==> src/rtl/bundle_pkg.sv <==
// Shared frontend/backend payload types and the default frontend-to-backend FIFO depth.
package bundle;

  localparam int unsigned XLEN          = 32;
  localparam int unsigned FLEN          = 64;
  localparam int unsigned FB_FIFO_DEPTH = 4;

  // One decoded instruction leaving the ISU, with operands read at issue time
  typedef struct packed {
    logic            valid;
    logic [XLEN-1:0] pc;
    logic [31:0]     inst;
    logic [4:0]      rd;
    logic [XLEN-1:0] gpr_rs;
    logic [FLEN-1:0] fpr_rs;
  } frontend_packet_t;

endpackage

==> src/rtl/frontend_backend_fifo.sv <==
// Decoupling FIFO between the frontend ISU output and the backend issue input.
// The frontend sees fifo_full as backend_busy; a redirect flush drops everything in flight.
module frontend_backend_fifo
  import bundle::*;
#(
  parameter int unsigned DEPTH = FB_FIFO_DEPTH
) (
  input  logic                       clk,
  input  logic                       rst,
  input  logic                       flush,
  input  frontend_packet_t           in_packet,
  output logic                       fifo_full,
  output frontend_packet_t           out_packet,
  output logic                       out_valid,
  input  logic                       out_ready,
  output logic [$clog2(DEPTH):0]     count
);

  localparam int unsigned PTR_W = $clog2(DEPTH);
  localparam int unsigned CNT_W = PTR_W + 1;

  frontend_packet_t mem [DEPTH];
  logic [PTR_W-1:0] wr_ptr;
  logic [PTR_W-1:0] rd_ptr;
  logic             enq;
  logic             deq;

  // Status is decoded from the registered count so reset clears it without an edge
  always_comb begin
    out_valid  = (count != '0);
    fifo_full  = (count == CNT_W'(DEPTH));
    out_packet = out_valid ? mem[rd_ptr] : '0;
    enq        = in_packet.valid & ~fifo_full & ~flush;
    deq        = out_valid & out_ready & ~flush;
  end

  always_ff @(posedge clk or posedge rst) begin
    if (rst) begin
      wr_ptr <= '0;
      rd_ptr <= '0;
      count  <= '0;
    end else if (flush) begin
      wr_ptr <= '0;
      rd_ptr <= '0;
      count  <= '0;
    end else begin
      if (enq) wr_ptr <= wr_ptr + PTR_W'(1);
      if (deq) rd_ptr <= rd_ptr + PTR_W'(1);
      if (enq && !deq)      count <= count + CNT_W'(1);
      else if (deq && !enq) count <= count - CNT_W'(1);
    end
  end

  // Flop storage; contents survive flush and reset, only the pointers are cleared
  always_ff @(posedge clk) begin
    if (enq) mem[wr_ptr] <= in_packet;
  end

endmodule

==> config.mk <==
export PLATFORM = asap7
export DESIGN_NAME = frontend_backend_fifo
export DESIGN_NICKNAME = d
export VERILOG_FILES = /design/src/rtl/bundle_pkg.sv /design/src/rtl/frontend_backend_fifo.sv
export SDC_FILE = /design/constraint.sdc
export NUM_CORES = 1
export LEC_CHECK = 0
export BUFFER_PORTS_ARGS = -buffer_cell BUFx3_ASAP7_75t_R
export CAP_MARGIN = 20
export CELL_PAD_IN_SITES_DETAIL_PLACEMENT = 0
export CELL_PAD_IN_SITES_GLOBAL_PLACEMENT = 1
export CORE_UTILIZATION = 48
export CORNER = BC
export DETAILED_ROUTE_END_ITERATION = 8
export PLACE_DENSITY_LB_ADDON = 0.3
export SYNTH_ARGS = -nofsm -noshare
export SYNTH_HDL_FRONTEND = slang
export SYNTH_SLANG_ARGS = --single-unit
export TNS_END_PERCENT = 20
==> constraint.sdc <==
# times in ps, capacitances in fF
create_clock -name clk -period 219 [get_ports clk]
set_input_delay 32.85 -clock clk [delete_from_list [all_inputs] [get_ports clk]]
set_output_delay 32.85 -clock clk [all_outputs]
set_load 5 [all_outputs]
==> asap7_excerpts/config.mk <==
# Some lines of asap7/config.mk
# The design's config.mk overrides what is set with ?=.
export DONT_USE_CELLS          = *x1p*_ASAP7* *xp*_ASAP7*
export DONT_USE_CELLS          += SDF* ICG*
export IO_PLACER_H             ?= M4
export IO_PLACER_V             ?= M5
export PLACE_DENSITY ?= 0.60
export MIN_ROUTING_LAYER       ?= M2
export MIN_CLK_ROUTING_LAYER   ?= M4
export MAX_ROUTING_LAYER       ?= M7
==> asap7_excerpts/tech.lef <==
# Some lines of asap7/lef/asap7_tech_1x_201209.lef
LAYER M2
  TYPE ROUTING ;
  DIRECTION HORIZONTAL ;
  WIDTH 0.018 ;
  PITCH 0.045 0.036 ;
END M2
LAYER M3
  TYPE ROUTING ;
  DIRECTION VERTICAL ;
  PITCH 0.036 ;
  WIDTH 0.018 ;
END M3
LAYER M4
  TYPE ROUTING ;
  DIRECTION HORIZONTAL ;
  PITCH 0.048 ;
  WIDTH 0.024 ;
END M4
LAYER M5
  TYPE ROUTING ;
  DIRECTION VERTICAL ;
  PITCH 0.048 ;
  WIDTH 0.024 ;
END M5
LAYER M6
  TYPE ROUTING ;
  DIRECTION HORIZONTAL ;
  PITCH 0.064 ;
  WIDTH 0.032 ;
END M6
LAYER M7
  TYPE ROUTING ;
  DIRECTION VERTICAL ;
  PITCH 0.064 ;
  WIDTH 0.032 ;
  TYPE ROUTING ;
  DIRECTION VERTICAL ;
END M7
# Some lines of asap7/lef/asap7sc7p5t_28_R_1x_220121a.lef
SITE asap7sc7p5t
  CLASS CORE ;
  SIZE 0.054 BY 0.270 ;
END asap7sc7p5t
==> asap7_excerpts/setRC.tcl <==
# Some lines of asap7/setRC.tcl
# kohm/um and fF/um, for estimates until the routed wires are extracted.
set_layer_rc -layer M2 -resistance 4.62311E-02 -capacitance 1.84542E-01
set_layer_rc -layer M3 -resistance 3.63251E-02 -capacitance 1.53955E-01
set_layer_rc -layer M4 -resistance 2.03083E-02 -capacitance 1.89434E-01
set_layer_rc -layer M5 -resistance 1.93005E-02 -capacitance 1.71593E-01
set_layer_rc -layer M6 -resistance 1.18619E-02 -capacitance 1.76146E-01
set_layer_rc -layer M7 -resistance 1.25311E-02 -capacitance 1.47030E-01
set_wire_rc -signal -resistance 3.23151E-02 -capacitance 1.73323E-01
set_wire_rc -clock -resistance 5.13971E-02 -capacitance 1.44549E-01
==> asap7_excerpts/cells.lib <==
/* Excerpt of the cell library that the flow read, with its values unchanged. Cells: for some kinds
   of gate, the type with the most instances after synthesis. It also covers part of the worst setup
   path after synthesis. Some of that path's arcs have their delay table, with only the index points
   near the path's slews and loads. Of an arc's conditions, only those that set its delay on the
   path are kept. All files have the units and conditions of the first. Everything else is left out.
   */
/* asap7/lib/NLDM/asap7sc7p5t_AO_RVT_FF_nldm_211120.lib.gz */
library (asap7sc7p5t_AO_RVT_FF_nldm_211120) {
  delay_model : table_lookup;
  capacitive_load_unit (1,ff);
  leakage_power_unit : "1pW";
  time_unit : "1ps";
  voltage_unit : "1V";
  nom_temperature : 0;
  nom_voltage : 0.77;
  operating_conditions (PVT_0P77V_0C) {
    process : 1;
    temperature : 0;
    voltage : 0.77;
  }
  cell (AO21x1_ASAP7_75t_R) {
    area : 0.08748;
    leakage_power () {
      value : 82.0151;
    }
    pin (Y) {
      direction : output;
      function : "(A1 * A2) + (B)";
      max_capacitance : 46.08;
    }
    pin (A1) {
      direction : input;
      capacitance : 0.620008;
    }
    pin (A2) {
      direction : input;
      capacitance : 0.634173;
    }
    pin (B) {
      direction : input;
      capacitance : 0.634463;
    }
  }
}
/* asap7/lib/NLDM/asap7sc7p5t_INVBUF_RVT_FF_nldm_220122.lib.gz */
library (asap7sc7p5t_INVBUF_RVT_FF_nldm_211120) {
  lu_table_template (delay_template_7x7_x1) {
    variable_1 : input_net_transition;
    variable_2 : total_output_net_capacitance;
  }
  cell (BUFx2_ASAP7_75t_R) {
    area : 0.0729;
    pin (Y) {
      direction : output;
      function : "A";
      max_capacitance : 92.16;
      timing () {
        related_pin : "A";
        timing_sense : positive_unate;
        timing_type : combinational;
        cell_rise (delay_template_7x7_x1) {
          index_1 ("10, 20, 40, 80, 160");
          index_2 ("5.76, 11.52");
          values ( \
            "20.7855, 28.5441", \
            "23.4934, 31.2509", \
            "27.2907, 35.1222", \
            "32.3042, 40.0777", \
            "38.8072, 46.5747" \
          );
        }
      }
    }
    pin (A) {
      direction : input;
      capacitance : 0.577042;
    }
  }
  cell (INVx1_ASAP7_75t_R) {
    area : 0.04374;
    leakage_power () {
      value : 32.6162;
    }
    pin (Y) {
      direction : output;
      function : "!A";
      max_capacitance : 46.08;
    }
    pin (A) {
      direction : input;
      capacitance : 0.683716;
    }
  }
}
/* asap7/lib/NLDM/asap7sc7p5t_OA_RVT_FF_nldm_211120.lib.gz */
library (asap7sc7p5t_OA_RVT_FF_nldm_211120) {
  lu_table_template (delay_template_7x7_x1) {
    variable_1 : input_net_transition;
    variable_2 : total_output_net_capacitance;
  }
  cell (OA21x2_ASAP7_75t_R) {
    area : 0.10206;
    pin (Y) {
      direction : output;
      function : "(A1 * B) + (A2 * B)";
      max_capacitance : 92.16;
      timing () {
        related_pin : "B";
        timing_sense : positive_unate;
        timing_type : combinational;
        when : "(A1 * !A2)";
        cell_rise (delay_template_7x7_x1) {
          index_1 ("20, 40");
          index_2 ("2.88, 5.76, 11.52");
          values ( \
            "21.4773, 25.8598, 33.8223", \
            "24.3251, 28.7729, 36.8195" \
          );
        }
      }
    }
    pin (A1) {
      direction : input;
      capacitance : 0.618357;
    }
    pin (A2) {
      direction : input;
      capacitance : 0.64849;
    }
    pin (B) {
      direction : input;
      capacitance : 0.636321;
    }
  }
}
/* asap7/lib/NLDM/asap7sc7p5t_SIMPLE_RVT_FF_nldm_211120.lib.gz */
library (asap7sc7p5t_SIMPLE_RVT_FF_nldm_250407) {
  lu_table_template (delay_template_7x7) {
    variable_1 : input_net_transition;
    variable_2 : total_output_net_capacitance;
  }
  cell (NAND2x1_ASAP7_75t_R) {
    area : 0.08748;
    cell_leakage_power : 73.0228;
    leakage_power () {
      value : 73.0228;
    }
    pin (Y) {
      direction : output;
      function : "(!A) + (!B)";
      max_capacitance : 46.08;
    }
    pin (A) {
      direction : input;
      capacitance : 1.07898;
    }
    pin (B) {
      direction : input;
      capacitance : 1.08055;
    }
  }
  cell (NAND3x1_ASAP7_75t_R) {
    area : 0.16038;
    pin (Y) {
      direction : output;
      function : "(!A) + (!B) + (!C)";
      max_capacitance : 46.08;
      timing () {
        related_pin : "B";
        timing_sense : negative_unate;
        timing_type : combinational;
        cell_rise (delay_template_7x7) {
          index_1 ("20, 40, 80");
          index_2 ("2.88, 5.76, 11.52");
          values ( \
            "20.2144, 28.0145, 43.3992", \
            "26.4983, 34.9429, 50.3349", \
            "35.8244, 46.7316, 64.3232" \
          );
        }
      }
    }
    pin (A) {
      direction : input;
      capacitance : 1.42068;
    }
    pin (B) {
      direction : input;
      capacitance : 1.38196;
    }
    pin (C) {
      direction : input;
      capacitance : 1.33341;
    }
  }
}
/* asap7/lib/NLDM/asap7sc7p5t_SEQ_RVT_FF_nldm_220123.lib */
library (asap7sc7p5t_SEQ_RVT_FF_nldm_220123) {
  lu_table_template (delay_template_7x7) {
    variable_1 : input_net_transition;
    variable_2 : total_output_net_capacitance;
  }
  cell (DFFASRHQNx1_ASAP7_75t_R) {
    area : 0.37908;
    pin (QN) {
      direction : output;
      function : "IQN";
      max_capacitance : 46.08;
      timing () {
        related_pin : "CLK";
        timing_sense : non_unate;
        timing_type : rising_edge;
        cell_fall (delay_template_7x7) {
          index_1 ("5, 10, 20");
          index_2 ("5.76, 11.52");
          values ( \
            "56.3899, 71.9257", \
            "57.9249, 73.4601", \
            "60.73, 76.2625" \
          );
        }
      }
    }
    pin (CLK) {
      direction : input;
      capacitance : 0.503152;
    }
    pin (D) {
      direction : input;
      capacitance : 0.623429;
    }
    pin (RESETN) {
      direction : input;
      capacitance : 0.802909;
    }
    pin (SETN) {
      direction : input;
      capacitance : 1.16446;
    }
    ff (IQN,IQNN) {
      clear : "!SETN";
      clocked_on : "CLK";
      next_state : "!D";
      preset : "!RESETN";
    }
  }
  cell (DFFHQNx1_ASAP7_75t_R) {
    area : 0.2916;
    leakage_power () {
      value : 150.698;
    }
    pin (QN) {
      direction : output;
      function : "IQN";
      max_capacitance : 46.08;
    }
    pin (CLK) {
      direction : input;
      capacitance : 0.52201;
    }
    pin (D) {
      direction : input;
      capacitance : 0.62135;
    }
    ff (IQN,IQNN) {
      clocked_on : "CLK";
      next_state : "!D";
    }
  }
}
* Use of the excerpt's cells after synthesis *
cells by type
  library cell      number  area (um^2)
  AO21x1            665     58.174
  DFFHQNx1          664     193.622
  INVx1             343     15.003
  NAND2x1           335     29.306
  BUFx2             257     18.735
  OA21x2            168     17.146
  DFFASRHQNx1       7       2.654
  NAND3x1           2       0.321
  other types (18)  1114    131.395
  all cells         3555    466.356

* Worst setup path after synthesis, arc by arc *
No wires, ideal clock.

start of the path
  kind = flip-flop to output port
  launch clock arrival = 0.0 ps

arcs
  library cell  pins       edges         slew at the input (ps)  output load (fF)  arc delay (ps)
  DFFASRHQNx1   CLK -> QN  rise -> fall  0.0                     5.92              55.3
  NAND3x1       B -> Y     fall -> rise  41.2                    5.19              33.6
  BUFx2         A -> Y     rise -> rise  42.9                    6.70              28.9
  BUFx2         A -> Y     rise -> rise  23.4                    10.73             30.8
  OA21x2        B -> Y     rise -> rise  34.7                    5.00              26.8

end of the path
  data arrival time = 175.5 ps
  data required time = 186.1 ps
  slack = 10.7 ps

==> summary.txt <==
Outcome
  – Status: complete, but fails checks
  – Violations in the final reports: setup timing

Worst setup path
  – Crit-path leading delay family: buffers and inverters
  – Worst setup SP type: register
  – FF-to-FF setup slack: -32 ps
  – Max incr delay on CP: 49 ps
  – Worst EP arrival: 262 ps
  – Worst EP required: 186 ps
  – Crit Path Max Fanout: 38
  – Worst path cell trace: BUFx6f -> BUFx10 -> NAND2x1 -> OA211x2 -> OA21x2 -> BUFx3
  – Critical path class: register to primary output
  – Crit. End Element: primary output
  – Slowest stage cell, crit path: DFFASRHQNx1
  – Bufs and invs on worst path: 3

Layout
  – FF+latch area: between 150 and 200 um^2
  – Syn-to-layout area delta: 22.2%
  – Fillers: 5,067
  – Area of the multi-input gates: approximately 220 um^2
  – Total Nets Final: about 4,600
  – Layout cell share with drive strength beyond 1: between 30% and 40%
  – Diode count: 0

Placement
  – Placer's final routability congestion estimate: 0.548
  – Pre-CTS WS: -0.497 ps
  – HPWL Detailed: about 7600 um
  – Port bufs: 340

Logic synthesis
  – Synth area leaders: DFFHQNx1 42%, AOI21x1 17%, AO21x1 12%
  – Largest family of logic cells by synthesized area: compound AO/OA/AOI/OAI gates
  – Post-synth top area share: 41.5%
  – Register bit total from synthesis: 671
  – Gate Count Post-Synth: 3,555
  – Syn. warnings: 1
  – Compound-Gate Fraction of Synth Area: 41.1%
  – Synth Flop Type: DFFHQNx1
  – Register area share after synthesis: 42.1%
  – Post-synthesis adder-cell area fraction: 0%
  – Post-synth cell types: 26
  – Syn Std Cell Area: 466 um^2
  – Simple-gate share of the synthesized area: slightly below 7%
  – Yosys top cell by area: DFFHQNx1
  – Synth top cells by count: 665 x AO21x1, 664 x DFFHQNx1, 661 x AOI21x1
  – Syn avg cell area: 0.131 um^2
  – Xor and xnor area share after synthesis: 0.138%
  – Ys async rst share: 1.04%
  – Top-count cell post-synth: AO21x1

Floorplanning
  – Die height: between 30 and 40 um
  – Horiz. Die Dim: 33.2 um
  – Full die area: ~0.0011 mm^2
  – CORE AREA: roughly 970 um^2
  – Row count: 115
  – # IOs: 341
  – Starting density of the core: about half

Drt
  – Iteration-0 DRC Markers: 803
  – Vias per std cell: ~7.5
  – Vias: 35,700
  – Router iterations before antenna repair: 4
  – DRC: 0
  – Drt wl/cell: 2.40 um
  – Antenna Nets Post-Route: 0
  – Final WL: 11,400 um

Timing
  – Clock skew: 6.61 ps
  – Least-Margin Pin Slew: around 120 ps
  – Setup tns final: -13,534 ps
  – Highest clock rate: 3390 MHz
  – Hold Fails Final Rpt: 0
  – RSZ-0062 raised after global routing: true
  – Rel. slew slack: 62.1%
  – Setup slack after layout: -75.9 ps
  – Max Slew Vio Count: 0
  – Fin crit period: a little under 300 ps
  – Final setup viols: 463
  – Final period utilization: 135%

Global routing
  – Largest net degree at the start of global routing: 53
  – Tot GR Track Use: 12.1%
  – Number of global-route vias before repair: 32,300
  – Global-route wire length before repair: 17,400 um
  – Grt total ovfl: 0

CTS
  – CTS sink cnt: 671
  – Max clock buf depth: 3
  – CTS clock-pin slew for the worst setup and hold paths: about 16 ps
  – CTS tree: done
  – CTS buffer count: 38
  – Worst-skew pair later-pin latency: 74 ps
  – Clock Root Buffer: BUFx8
  – H-tree Lvls: 2

Pwr
  – Peak VDD IR: roughly 12 mV
  – Leak: ~350 nW
  – Total power: 18.3 mW
  – Cell Pwr Density: 32,000 mW/mm^2

Hold path
  – Worst hold path type: input port to register

Flow run
  – Maxcap violations: 0
==> metal layers <==
| layer | vias up | global-route usage (%) | wire [um] |
|---|---|---|---|
| M1 | 13900 | - | - |
| M2 | 19700 | 28.9 | 4420 |
| M3 | 1880 | 25.6 | 5720 |
| M4 | 245 | 2.36 | 1030 |
| M5 | 0 | 1.69 | 227 |
| M6 | 0 | 0 | 0 |
| M7 | - | 0 | 0 |
==> worst min-delay path, stage by stage <==
cell,delay (ps)
BUFx2,11
BUFx3,12
BUFx2,16
AO21x1,16
==> cell usage in the layout (no fill, tap or decap), drive strengths merged <==
master / Yosys / final
BUF: 349 / 1221
AO21: 665 / 665
DFFHQN: 664 / 664
AOI21: 661 / 661
INV: 343 / 353
NAND2: 336 / 336
OA211: 333 / 333
OA21: 168 / 168
AND2: 9 / 9
DFFASRHQN: 7 / 7
TIEHI: 1 / 7
XNOR2: 4 / 4
OR3: 4 / 4
NOR2: 3 / 3
CKINVDC: 0 / 3
AND3: 2 / 2
NAND3: 2 / 2
AOI211: 1 / 1
OR2: 1 / 1
AOI22: 1 / 1
NOR3: 1 / 1
==> final cells by class <==
| class | count | share of cell area, % |
|---|---|---|
| well taps | 288 | 1.47 |
| repair buffers | 1164 | 18.9 |
| clock inverters | 13 | 0.327 |
| multi-input cells | 2191 | 39.4 |
| tie cells | 7 | 0.0537 |
| clock buffers | 57 | 2.75 |
| inverters | 343 | 2.64 |
| flip-flops and latches | 671 | 34.4 |
==> repair_timing <==
action / CTS / global route
setup buffers: 5 / 8
endpoints found under the setup margin: 169 / 502
gates resized for setup: 69 / 83
hold buffers: 586 / 0
gates cloned: 0 / 2
pin swaps: 4 / 29
endpoints found under the hold margin: 674 / 0
==> flip-flops by register name, summed over array words and instances (netlist names) <==
name and count:
rd_ptr 2, count 3, wr_ptr 2, mem 664
==> final timing paths <==
path                               start              end  cells past startpoint
min in group asynchronous            rst        rd_ptr[0]                      6
max reg2reg                     count[0]       mem[1][78]                      8
max                            rd_ptr[0]  out_packet[157]                      6
max in group asynchronous            rst        wr_ptr[0]                      6
min                        in_packet[74]       mem[2][74]                      4
min reg2reg                  mem[0][165]      mem[0][165]                      1
==> metrics by stage <==
step	cell area [um^2]	hold slack, ps	utilization (%)	std cells
2_1_floorplan	467	26.9	-	3561
3_3_place_gp	502	35.6	51.9	4063
3_5_place_dp	502	35.7	51.9	4063
4_1_cts	566	0.128	58.6	4724
5_1_grt	570	1.11	59.0	4734
6_report	570	3.68	59.0	4734
==> report_power, final <==
group	total [mW]	internal, mW	switching (mW)	leakage, nW
Sequential	8.88	7.49	1.39	101
Combinational	5.57	3.15	2.42	237
Clock	3.80	2.05	1.75	16.5
==> cells by family after synthesis <==
family / count (synthesis)
xor gates and xnor gates: 4
buffers and inverters: 692
and+or+nand+nor: 358
other: 1
DFF: 671
AOI/OAI and AO/OA: 1829
No activity file was read; power rests on OpenSTA's default activity.
